`src/rtl/sobel_pkg.sv`:
```
`default_nettype none
// ============================================================================
// sobel_pkg : shared defaults, arbiter state encoding and counter sizing
// Rev 1.0
// ============================================================================
package sobel_pkg;

  function automatic int cnt_width(input int pix);
    return $clog2(pix + 1);
  endfunction

  localparam int c_WIDTH  = 720;
  localparam int c_HEIGHT = 540;
  localparam int c_DWIDTH = 8;
  localparam int c_PIX    = c_WIDTH * c_HEIGHT;
  localparam int c_CNT_W  = cnt_width(c_PIX);

  typedef enum logic [1:0] {
    IDLE   = 2'd0,
    ACTIVE = 2'd1,
    DRAIN  = 2'd2
  } arb_state_t;

endpackage
`default_nettype wire

```
`src/rtl/sobel_pix_counter.sv`:
```
`default_nettype none
// ============================================================================
// sobel_pix_counter : saturating frame pixel counter; terminal marks the
// increment that lands on PIX.  Rev 1.0
// ============================================================================
module sobel_pix_counter
  import sobel_pkg::*;
#(
  parameter int PIX = c_PIX,
  parameter int CW  = c_CNT_W
) (
  input  logic clock,
  input  logic reset,
  input  logic clear,
  input  logic inc,
  output logic terminal
);

  localparam logic [CW-1:0] c_MAX  = CW'(PIX);
  localparam logic [CW-1:0] c_LAST = CW'(PIX - 1);

  logic [CW-1:0] r_count;

  always_ff @(posedge clock or negedge reset) begin
    if (!reset) begin
      r_count <= '0;
    end else if (clear) begin
      r_count <= '0;
    end else if (inc && (r_count != c_MAX)) begin
      r_count <= r_count + 1'b1;
    end
  end

  assign terminal = inc && (r_count == c_LAST);

endmodule
`default_nettype wire

```
`src/rtl/sobel_frame_arbiter.sv`:
```
`default_nettype none
// ============================================================================
// sobel_frame_arbiter : frame-granular round-robin share of one sobel engine
// between two streams. Optional SOBEL_ARB_STATS_EN adds frames0/frames1.
// Rev 1.0
// ============================================================================
module sobel_frame_arbiter
  import sobel_pkg::*;
#(
  parameter int WIDTH  = c_WIDTH,
  parameter int HEIGHT = c_HEIGHT,
  parameter int DWIDTH = c_DWIDTH
) (
  input  logic              clock,
  input  logic              reset,
  input  logic              req0_empty,
  input  logic [DWIDTH-1:0] req0_dout,
  output logic              req0_rd_en,
  input  logic              req1_empty,
  input  logic [DWIDTH-1:0] req1_dout,
  output logic              req1_rd_en,
  input  logic              out0_full,
  output logic              out0_wr_en,
  output logic [DWIDTH-1:0] out0_din,
  input  logic              out1_full,
  output logic              out1_wr_en,
  output logic [DWIDTH-1:0] out1_din,
  input  logic              eng_rd_en,
  output logic [DWIDTH-1:0] eng_dout,
  output logic              eng_empty,
  input  logic              eng_wr_en,
  input  logic [DWIDTH-1:0] eng_din,
  output logic              eng_full,
  output logic              busy,
  output logic              owner
`ifdef SOBEL_ARB_STATS_EN
  ,
  output logic [15:0]       frames0,
  output logic [15:0]       frames1
`endif
);

  localparam int c_FPIX = WIDTH * HEIGHT;
  localparam int c_FCW  = cnt_width(c_FPIX);

  arb_state_t r_state;
  arb_state_t w_next;
  logic       r_owner;
  logic       r_last;
  logic       w_cand_valid;
  logic       w_cand;
  logic       w_grant;
  logic       w_rd_acc;
  logic       w_wr_acc;
  logic       w_in_term;
  logic       w_out_term;
  logic       w_own_empty;
  logic       w_own_full;

  // On a tie the requester that did not finish the previous frame wins.
  assign w_cand_valid = ~req0_empty | ~req1_empty;
  assign w_cand       = (~req0_empty & ~req1_empty) ? ~r_last : req0_empty;
  assign w_grant      = (r_state == IDLE) & w_cand_valid;

  assign w_own_empty = r_owner ? req1_empty : req0_empty;
  assign w_own_full  = r_owner ? out1_full  : out0_full;
  assign w_rd_acc    = eng_rd_en & ~eng_empty;
  assign w_wr_acc    = eng_wr_en & ~eng_full;
  assign owner       = r_owner;

  sobel_pix_counter #(.PIX(c_FPIX), .CW(c_FCW)) u_in_cnt (
    .clock    (clock),
    .reset    (reset),
    .clear    (w_grant),
    .inc      (w_rd_acc),
    .terminal (w_in_term)
  );

  sobel_pix_counter #(.PIX(c_FPIX), .CW(c_FCW)) u_out_cnt (
    .clock    (clock),
    .reset    (reset),
    .clear    (w_grant),
    .inc      (w_wr_acc),
    .terminal (w_out_term)
  );

  always_ff @(posedge clock or negedge reset) begin
    if (!reset) begin
      r_state <= IDLE;
      r_owner <= 1'b0;
      r_last  <= 1'b1;
    end else begin
      r_state <= w_next;
      if (w_grant)    r_owner <= w_cand;
      if (w_out_term) r_last  <= r_owner;
    end
  end

  // An early final write while still ACTIVE also ends the frame.
  always_comb begin
    w_next = r_state;
    case (r_state)
      IDLE:    if (w_cand_valid) w_next = ACTIVE;
      ACTIVE: begin
        if (w_out_term)     w_next = IDLE;
        else if (w_in_term) w_next = DRAIN;
      end
      DRAIN:   if (w_out_term) w_next = IDLE;
      default: w_next = IDLE;
    endcase
  end

  always_comb begin
    eng_dout   = '0;
    eng_empty  = 1'b1;
    eng_full   = 1'b1;
    req0_rd_en = 1'b0;
    req1_rd_en = 1'b0;
    out0_wr_en = 1'b0;
    out1_wr_en = 1'b0;
    out0_din   = '0;
    out1_din   = '0;
    busy       = 1'b0;
    if (r_state == ACTIVE) begin
      eng_dout   = r_owner ? req1_dout : req0_dout;
      eng_empty  = w_own_empty;
      req0_rd_en = ~r_owner & eng_rd_en & ~req0_empty;
      req1_rd_en =  r_owner & eng_rd_en & ~req1_empty;
    end
    if ((r_state == ACTIVE) || (r_state == DRAIN)) begin
      busy     = 1'b1;
      eng_full = w_own_full;
      if (r_owner) begin
        out1_din   = eng_din;
        out1_wr_en = eng_wr_en & ~out1_full;
      end else begin
        out0_din   = eng_din;
        out0_wr_en = eng_wr_en & ~out0_full;
      end
    end
  end

`ifdef SOBEL_ARB_STATS_EN
  logic [15:0] r_frames0;
  logic [15:0] r_frames1;

  always_ff @(posedge clock or negedge reset) begin
    if (!reset) begin
      r_frames0 <= '0;
      r_frames1 <= '0;
    end else if (w_out_term) begin
      if (r_owner) r_frames1 <= r_frames1 + 16'd1;
      else         r_frames0 <= r_frames0 + 16'd1;
    end
  end

  assign frames0 = r_frames0;
  assign frames1 = r_frames1;
`endif

endmodule
`default_nettype wire

```
`config.mk`:
```
export PLATFORM = ihp-sg13g2
export DESIGN_NAME = sobel_frame_arbiter
export DESIGN_NICKNAME = d
export VERILOG_FILES = /design/src/rtl/sobel_pkg.sv /design/src/rtl/sobel_pix_counter.sv /design/src/rtl/sobel_frame_arbiter.sv
export SDC_FILE = /design/constraint.sdc
export NUM_CORES = 1
export LEC_CHECK = 0
export ABC_CLOCK_PERIOD_IN_PS = 1500
export BUFFER_PORTS_ARGS = -buffer_cell sg13g2_buf_4
export CORE_MARGIN = 35
export CORE_UTILIZATION = 50
export CTS_CLUSTER_DIAMETER = 40
export DETAILED_ROUTE_END_ITERATION = 8
export PLACE_DENSITY = 0.78
export SKIP_CTS_REPAIR_TIMING = 1
export SYNTH_ARGS = -nofsm -noshare
export SYNTH_HDL_FRONTEND = slang
export SYNTH_HIERARCHICAL = 1
export SYNTH_SLANG_ARGS = --single-unit
```
`constraint.sdc`:
```
create_clock -name clock -period 1.5 [get_ports clock]
set_input_delay 0.3 -clock clock [delete_from_list [all_inputs] [get_ports clock]]
set_output_delay 0.3 -clock clock [all_outputs]
set_load 0.03 [all_outputs]
```
Word level (Yosys, flattened, before mapping)
Cells that the tools add are included.

cells by class
  muxes and demuxes = 27
  bitwise operators = 19
  reduce and logical (&&, ||, !) cells = 9
  add/subtract/negate cells = 2
  equality and inequality tests = 9

operators with widths
  operator                 number
  $mux W19                 4
  $mux W8                  6
  $add A19 B1 Y19 const B  2
  $eq A19 B19 Y1 const B   2
  $ne A19 B19 Y1 const B   2
  $mux W1                  12
  $and A1 B1 Y1            10
  $mux W2                  4
  $not A1 Y1               8
  $pmux W2 S3              1
  $logic_and A1 B1 Y1      4
  $reduce_bool A2 Y1       2
  $ne A3 B1 Y1 const B     1
  $reduce_and A3 Y1        1
  $eq A2 B1 Y1 const B     1
  $eq A2 B2 Y1 const B     1
  $logic_not A2 Y1         1
  $ne A2 B1 Y1 const B     1
  $ne A2 B2 Y1 const B     1
  $logic_or A1 B1 Y1       1
  $or A1 B1 Y1             1

word-level totals
  output and inout port bits = 32
  bits of input ports = 32
  word-level logic and storage cells = 71
  flip-flop bits (word level) = 42

Depth between registers and ports, before layout
Gate-level depths: netlist of the first run.

  word-level depth = 8
  mapped depth = 11
  mapped depth without buffers = 9

By module
Netlist of the first run, hierarchy kept.

by module, submodules not included
  module               times used  area each (sq um)  cells each
  sobel_pix_counter    2           1847.1             107
  sobel_frame_arbiter  1           892.7              83

Worst setup path before layout of the first run
Ideal clock, no wire load.

  path type = register to register
  start = reg r_owner, in the netlist owner
  end = reg u_in_cnt.r_count[17]
  stages on the path, launching flop included = 11
  buffers on the path = 3
  slack = -414 ps
  clock period less this slack = 1914 ps
  arrival time = 1793 ps
  cells stage by stage = dfrbpq_1 > buf_1 > nor2b_1 > o21ai_1 > nor2_1 > and4_1 > buf_8 > nand4_1 > buf_4 > nor3_2 > mux2_1

between the ends
  cells in the longest elaborated chain, start to end = 6

RTL lines
  element                       line                        text
  from (decl)                   sobel_frame_arbiter.sv:48   logic r_owner;
  from (signal assigned)        sobel_frame_arbiter.sv:94   if (w_grant) r_owner <= w_cand;
  $mux W1                       sobel_frame_arbiter.sv:65   assign w_own_empty = r_owner ? req1_empty : req0_empty;
  $mux W1                       sobel_frame_arbiter.sv:124  if (r_state == ACTIVE) begin
  named net eng_empty           sobel_frame_arbiter.sv:30   output logic eng_empty,
  $not A1 Y1                    sobel_frame_arbiter.sv:67   assign w_rd_acc = eng_rd_en & ~eng_empty;
  $and A1 B1 Y1                 sobel_frame_arbiter.sv:67
  named net w_rd_acc            sobel_frame_arbiter.sv:53   logic w_rd_acc;
  $logic_and A1 B1 Y1           sobel_pix_counter.sv:29     end else if (inc && (r_count != c_MAX)) begin
  $reduce_bool A2 Y1 (no line)  n/a
  to (signal assigned)          sobel_pix_counter.sv:30     r_count <= r_count + 1'b1;
  to (decl)                     sobel_pix_counter.sv:22     logic [CW-1:0] r_count;

The timed path passes the listed nets, and every way through them passes these cells.
A chain may end at the register's enable or synchronous reset.

Worst setup path in the final report of the first run
  start = reg r_state[0]
  end = out out1_din[6]

between the ends
  cells in the longest elaborated chain, start to end = 3
  elaborated cells between the ends (all ways) = 4
  those cells by class = eq/ne: 2; mux: 1; reduce/logical: 1

RTL lines
  element                                       line                        text
  from (decl)                                   sobel_frame_arbiter.sv:46   arb_state_t r_state;
  from (signal assigned)                        sobel_frame_arbiter.sv:93   r_state <= w_next;
  $eq A2 B1 Y1 or $eq A2 B2 Y1 (tied branches)  sobel_frame_arbiter.sv:130  if ((r_state == ACTIVE) || (r_state == DRAIN)) begin
  $logic_or A1 B1 Y1 (*)                        sobel_frame_arbiter.sv:130
  $mux W8 (*)                                   sobel_frame_arbiter.sv:130
  to (decl)                                     sobel_frame_arbiter.sv:27   output logic [DWIDTH-1:0] out1_din,

Every way passes the cells marked *; elsewhere a longest branch is shown, timed or not.

==> out/summary.txt, run 1 <==
Outcome: finished, final reports clean
Metal3 wire len: 5.594 mm
Starting DRT DRC Count: 88
Gate Count Post-Synth: 297
Vias per Instance: 5.794
Clock root cell: buf_4
# DRC: 0
WL/cell: 25.12 microns
TritonCTS clock tree: built
Critical Path Sink Type: output pin
Well Taps: 0
GR Overflow Total: 0
Tot Pwr: 3.029 mW
Placed Cells: 386
First-pass GRT wire length: 15.16 mm
Req. time, crit path: 1200 ps
Mapped Area: 4587 sq um
FF-to-FF setup slack: 80 ps
FILL cells: 440
Drt pass-1 iters: 4
Starting Density: 52.93%
Ys Warns: 5
Fin crit share: 95.17%
Global-route usage over all layers: 4.767%
Worst skew pair latency: 230 ps
PD cells: 504.8 nW/um^2
Max FO, Critical Path: 5
Prevailing post-synth register cell: dfrbpq_1
Chip height: 165.8 microns
DPL Wire Length: 8.150 mm
Static leakage: 202.4 nW
Boundary Pins: 64
Data arrival, critical path: 1130 ps
Fin cells: 412
Max-cap viol count: 0
DIE WIDTH: 165.8 microns
Seq cells post-synth: 42
Core Region: 8666 sq um
Placer Congestion: 0.6219
Initial antenna violation count: 0
Slew HR: 87.60%
Reg area: 2063 sq um
Post-synth top cells: dfrbpq_1, nor2_1, a21oi_1, and2_1, nand2_1
Max-slew violations: 0
Synth Net Count: 329
Total CTS buffers: 9
Max-fanout violation count: 0
Most numerous cell in the Yosys netlist: dfrbpq_1
Final Hold Viols: 0
Reg clk slew, reported paths: 50 ps
IO Port Bufs: 63
Maximum vdd drop: 6.089 mV
Vias in the first global route: 2260
Vias: 2387
Syn Area/Cell: 15.44 sq um
Highest routed layer: Metal4
Min Tclk post-route: 1427 ps
Startpoint types: flop
Register area share after synthesis: 44.86%
Detailed Route WL: 10.35 mm
Share of layout cells above drive strength 1: 25.00%
Fmax: 700.5 MHz
Crit path kind: flop to output pin
Die footprint: 27480 sq um
Final antenna-violating net count: 0
WL Metal2: 4.570 mm
Synth unique cells: 28
Finish-stage setup viols: 0
Metal4 wire length: 183 microns
Largest cells by area after synthesis: dfrbpq_1, nor2_1, a21oi_1, and2_1, xor2_1
FP Rows: 24
Clk_skew: 5.152 ps
Nets: 440
Final hold slack: 274.0 ps
Synth area leader: dfrbpq_1
H-Tree Depth: 3
Area Growth Syn to Fin: 30.81%
Max clock buf depth: 2
Largest net degree at the start of global routing: 9
Worst slew pin tran: 311.0 ps
# diodes: 0
Number of clock sinks: 42
Post-synth top area share: 44.86%
Area of the multi-input gates: 2402 sq um
Min-Delay Path Class: primary input to async pin
## stage by stage
step	utilization, %	TNS [ps]	setup WS [ps]	instance area (sq um)
CTS	67.57	-271.1	-42.13	5855
detailed placement	65.68	-388.5	-94.40	5692
finish	69.24	0	72.52	6000
floorplan	-	-3057	-198.8	4638
global route	69.24	-53.81	-25.70	6000
global placement	65.68	-81.04	-30.31	5692
## report_power, final
group	switching [mW]	total [mW]	internal [mW]
sequential	0.0757	1.73	1.65
combinational	0.425	0.815	0.389
clock	0.254	0.486	0.232
total	0.755	3.03	2.27
## layer usage
| layer | GRT usage [%] | vias to the layer above |
|---|---|---|
| Metal1 | - | 1269 |
| Metal2 | 9.966 | 1088 |
| Metal3 | 9.140 | 30 |
| Metal4 | 0 | 0 |
| Metal5 | 0 | - |
## worst max-delay path, cell delays in order, from the launching register on
cell	delay, ps
dfrbpq_2	210
xor2_1	120
buf_2	110
and2_2	130
buf_2	100
and2_1	100
buf_4	110
## cell type report
cell class / count / share of cell area [%]
Clock buffer: 9 / 2.177
Clock inverter: 6 / 0.5443
Timing Repair Buffer: 112 / 21.95
Multi-Input combinational cell: 233 / 40.04
Inverter: 10 / 0.9072
Sequential cell: 42 / 34.38
## flip-flops by register name, indices dropped and copies added, names as in the netlist
signal             flops
owner                  1
r_last                 1
r_state                2
u_in_cnt/r_count      19
u_out_cnt/r_count     19
## cells by family (layout without fill, tap and decap cells)
family                 count (synthesis)  after routing  share of synthesized area (%)
AO/OA/AOI/OAI                         38             38                          7.516
XOR/XNOR                              19             19                          6.013
buffers and inverters                 22            137                          4.193
flip-flops                            42             42                          44.86
multiplexers                          10             10                          3.956
AND/OR/NAND/NOR                      166            166                          33.47
## worst paths after layout
path,startpoint,end,cells after the start
max,r_state[0],out1_din[6],6
min in group clock,req1_empty,owner,4
max reg2reg,owner,u_in_cnt/r_count[17],10
min reg2reg,r_last,r_last,2
max in group asynchronous,reset,u_in_cnt/r_count[15],3
min,reset,owner,1
## cell usage in the layout (no fill, tap or decap), types with 4 or more instances in the layout
master,instances
nor2_1,37
buf_1,35
nand3_1,8
inv_1,16
nand2b_1,12
buf_4,76
mux2_1,10
xnor2_1,6
buf_2,10
and2_1,22
and3_1,6
o21ai_1,15
nor4_2,4
dfrbpq_1,39
nand4_1,10
a21oi_1,22
xor2_1,13
nand2_1,19
nor3_1,5
nor2b_1,16
or3_1,8
and4_1,4
(Power assumes the default switching activity.)
==> run 2: changes to the inputs <==
--- a/config.mk
+++ b/config.mk
@@ -12,6 +12,7 @@
 export CTS_CLUSTER_DIAMETER = 40
 export DETAILED_ROUTE_END_ITERATION = 8
 export PLACE_DENSITY = 0.78
+export RECOVER_POWER = 100
 export SKIP_CTS_REPAIR_TIMING = 1
 export SYNTH_ARGS = -nofsm -noshare
 export SYNTH_HDL_FRONTEND = slang
==> out/summary.txt, run 2 (same netlist as run 1, synthesis figures left out) <==
TritonCTS clock tree: built
Final antenna-violating net count: 0
WL/cell: 25.12 microns
Maximum vdd drop: 6.087 mV
Core Region: 8666 sq um
Tot Pwr: 3.028 mW
Worst slew pin tran: 308.2 ps
Util after Layout: 69.14%
Drt pass-1 iters: 4
Max-cap viol count: 0
IO Port Bufs: 63
Startpoint types: flop
Req. time, crit path: 1200 ps
Placer Congestion: 0.6219
Max FO, Critical Path: 5
Largest net degree at the start of global routing: 9
Min Tclk post-route: 1427 ps
PD cells: 505.3 nW/um^2
H-Tree Depth: 3
Starting Density: 52.93%
Area Growth Syn to Fin: 30.62%
Slew HR: 87.71%
Starting DRT DRC Count: 88
# DRC: 0
Commonest non-fill, non-tap cells in the layout: buf_4, dfrbpq_1, nor2_1, buf_1
Clock root cell: buf_4
Reg clk slew, reported paths: 50 ps
Critical Path Sink Type: output pin
Commonest non-fill, non-tap cell in the layout: buf_4
Worst skew pair latency: 230 ps
Biggest registers after layout: u_in_cnt/r_count: 19 flops, u_out_cnt/r_count: 19 flops, r_state: 2 flops
Vias per Instance: 5.794
Total CTS buffers: 9
Max-slew violations: 0
First-pass GRT wire length: 15.16 mm
Vias: 2387
Chip height: 165.8 microns
# diodes: 0
Finish-stage setup viols: 0
FP Rows: 24
Outcome: finished, final reports clean
Boundary Pins: 64
DIE WIDTH: 165.8 microns
Fmax: 700.5 MHz
Detailed Route WL: 10.35 mm
Crit path kind: flop to output pin
Number of clock sinks: 42
Share of layout cells above drive strength 1: 24.51%
Global-route usage over all layers: 4.767%
Final Hold Viols: 0
Fin crit share: 95.17%
Well Taps: 0
Max-fanout violation count: 0
Data arrival, critical path: 1130 ps
Die footprint: 27480 sq um
GR Overflow Total: 0
Min-Delay Path Class: primary input to flop
Nets: 440
DPL Wire Length: 8.150 mm
Initial antenna violation count: 0
Static leakage: 202.5 nW
Max clock buf depth: 2
Clk_skew: 5.152 ps
Vias in the first global route: 2260
==> run 2: cell count changes in the layout (fill, tap and decap cells not counted) <==
cell,change
buf_4,-1
buf_1,+2
buf_2,-1
==> run 2: critical path: stages (launching register included) <==
cell and delay (ps):
dfrbpq_2 210, xor2_1 120, buf_2 110, and2_2 130
buf_2 100, and2_1 100, buf_4 110
==> run 2: power breakdown <==
| part | total [mW] | switching, mW | internal [mW] |
|---|---|---|---|
| Sequential | 1.73 | 0.0757 | 1.65 |
| Combinational | 0.814 | 0.425 | 0.388 |
| Clock | 0.486 | 0.254 | 0.232 |
| Total | 3.03 | 0.755 | 2.27 |
==> run 2: metrics by stage <==
step	instance area [sq um]	setup TNS, ps	std cells	hold slack [ps]	setup slack [ps]
after floorplan	4638	-3057	297	261.1	-198.8
after global placement	5692	-81.04	386	279.3	-30.31
after detailed placement	5692	-388.5	386	281.0	-94.40
after CTS	5855	-271.1	401	268.7	-42.13
after global routing	5991	-53.81	412	298.8	-25.70
final	5991	0	412	305.9	72.52
==> run 2: path summary, 6_finish.rpt <==
kind / end / depth (start not counted) / slack (ps) / start
min in group asynchronous: owner / 1 / 370 / reset
worst max-delay path: out1_din[6] / 6 / 70 / r_state[0]
worst max register to register: u_in_cnt/r_count[17] / 10 / 80 / owner
max in group asynchronous: u_in_cnt/r_count[15] / 3 / 620 / reset
worst min-delay path: owner / 4 / 310 / req1_empty
worst min register to register: r_last / 2 / 320 / r_last
==> run 2: cell type report <==
class	count	area (sq um)
inverter	10	54.43
timing repair buffer	112	1308
sequential	42	2063
clock buffer	9	130.6
fill	441	2674
multi-input combinational	233	2402
clock inverter	6	32.66
==> run 2: routing by layer <==
layer,share of wire [%],wire length (microns),GRT usage [%]
Metal2,44,4577,9.966
Metal3,54,5595,9.140
Metal4,1.7,178,0
Metal5,0,0,0
==> run 3: changes to the inputs <==
--- a/config.mk
+++ b/config.mk
@@ -11,7 +11,7 @@
 export CORE_UTILIZATION = 50
 export CTS_CLUSTER_DIAMETER = 40
 export DETAILED_ROUTE_END_ITERATION = 8
-export PLACE_DENSITY = 0.78
+export PLACE_DENSITY = 0.81
 export RECOVER_POWER = 100
 export SKIP_CTS_REPAIR_TIMING = 1
 export SYNTH_ARGS = -nofsm -noshare
==> out/summary.txt, run 3 (same netlist as run 1, synthesis figures left out) <==
Clk_skew: 3.940 ps
Min Tclk post-route: 1416 ps
Final antenna-violating net count: 0
Pre-CTS setup slack: -10.40 ps
Share of layout cells above drive strength 1: 23.43%
Tot Pwr: 3.038 mW
Well Taps: 0
Largest net degree at the start of global routing: 9
IO Port Bufs: 63
Starting DRT DRC Count: 159
DIE WIDTH: 165.8 microns
Vias per Instance: 5.771
Core Region: 8666 sq um
Max-cap viol count: 0
Crit path kind: flop to output pin
# DRC: 0
Metal3 wire len: 5.565 mm
Commonest non-fill, non-tap cell in the layout: buf_4
Setup TNS: 0 ps
Vias: 2389
Reg clk slew, reported paths: 40 ps
Clock root cell: buf_4
Starting Density: 52.93%
PD cells: 504.1 nW/um^2
# diodes: 0
Critical-path top delay cell: dfrbpq_2
Max FO, Critical Path: 4
Max-fanout violation count: 0
Detailed Route WL: 10.07 mm
Fin crit share: 94.42%
Area Growth Syn to Fin: 31.37%
Die footprint: 27480 sq um
Finish-stage setup viols: 0
Global-route usage over all layers: 4.816%
Max clock buf depth: 2
DP Area: 5719 sq um
H-Tree Depth: 3
Startpoint types: flop
WL Metal2: 4.315 mm
Worst skew pair latency: 230 ps
Worst slew pin tran: 242.1 ps
Metal4 wire length: 191 microns
Final WS setup: 83.64 ps
TritonCTS clock tree: built
Req. time, crit path: 1200 ps
GR Overflow Total: 0
Fin area: 6026 sq um
Drt pass-1 iters: 4
Max-slew violations: 0
Biggest registers after layout: u_in_cnt/r_count: 19 flops, u_out_cnt/r_count: 19 flops, r_state: 2 flops
DPL Wire Length: 8.122 mm
Crit-path max cell delay: 210 ps
Maximum vdd drop: 3.702 mV
Chip height: 165.8 microns
RSZ-0062 raised after global routing: yes
Nets: 442
Critical Path Sink Type: output pin
Data arrival, critical path: 1120 ps
Initial antenna violation count: 0
Vias in the first global route: 2340
Critical path cell sequence: xor2_1, buf_2, nor2b_2, buf_1, and2_1, buf_4
Boundary Pins: 64
Placer Congestion: 0.6210
Min-Delay Path Class: primary input to flop
Final Hold Viols: 0
Outcome: finished, final reports clean
First-pass GRT wire length: 15.22 mm
Slew HR: 90.34%
Number of clock sinks: 42
Commonest non-fill, non-tap cells in the layout: buf_4, buf_1, dfrbpq_1
Fmax: 706.0 MHz
WL/cell: 24.33 microns
Total CTS buffers: 9
FP Rows: 24
Static leakage: 208.7 nW
-- run 3: cell count changes in the layout (fill, tap and decap cells not counted) --
cell,before,now
a21oi_2,1,2
buf_8,0,4
a21oi_1,22,21
nor4_2,4,2
nor3_2,3,2
nor3_1,5,6
buf_1,37,41
nor4_1,3,5
buf_2,9,5
buf_4,75,73
-- run 3: routing by layer --
metal	vias up	global-route usage (%)	part of all wire, %
Metal1	1274	-	-
Metal2	1087	9.668	43
Metal3	28	9.549	55
Metal4	0	0	1.9
Metal5	-	0	0
-- run 3: where the power goes --
part           switching, mW  total (mW)  internal (mW)
registers             0.0804        1.73           1.65
logic                  0.418       0.819          0.401
clock network          0.253       0.486          0.232
total                  0.752        3.04           2.29
-- run 3: worst paths after layout --
check	start	endpoint	slack (ps)	cells past startpoint
min in group asynchronous	reset	u_out_cnt/r_count[3]	330	1
max in group asynchronous	reset	u_in_cnt/r_count[2]	680	3
max reg2reg	owner	r_last	100	9
min	req1_empty	owner	300	4
max	r_state[0]	out0_din[6]	80	6
min reg2reg	r_last	r_last	330	2
-- run 3: worst max-delay path: cells and delay by family, from the launching register on --
kind | cells | cell delay, ps
buffers and inverters | 3 | 320
AND/OR/NAND/NOR | 2 | 240
flip-flops | 1 | 210
XOR/XNOR | 1 | 120
-- run 3: stage by stage --
stage          std cells  utilization, %  hold WS, ps
4_1_cts              401           67.88        251.1
6_report             414           69.54        302.0
3_3_place_gp         386           66.00        274.6
5_1_grt              414           69.54        287.1
3_5_place_dp         386           66.00        281.8
2_1_floorplan        297               -        261.1
-- run 3: final cells by class --
cell class                 count  area, sq um
sequential                    42         2063
inverter                      10        54.43
fill                         405         2640
clock inverter                 6        32.66
timing repair buffer         114         1366
multi-input combinational    233         2379
clock buffer                   9        130.6
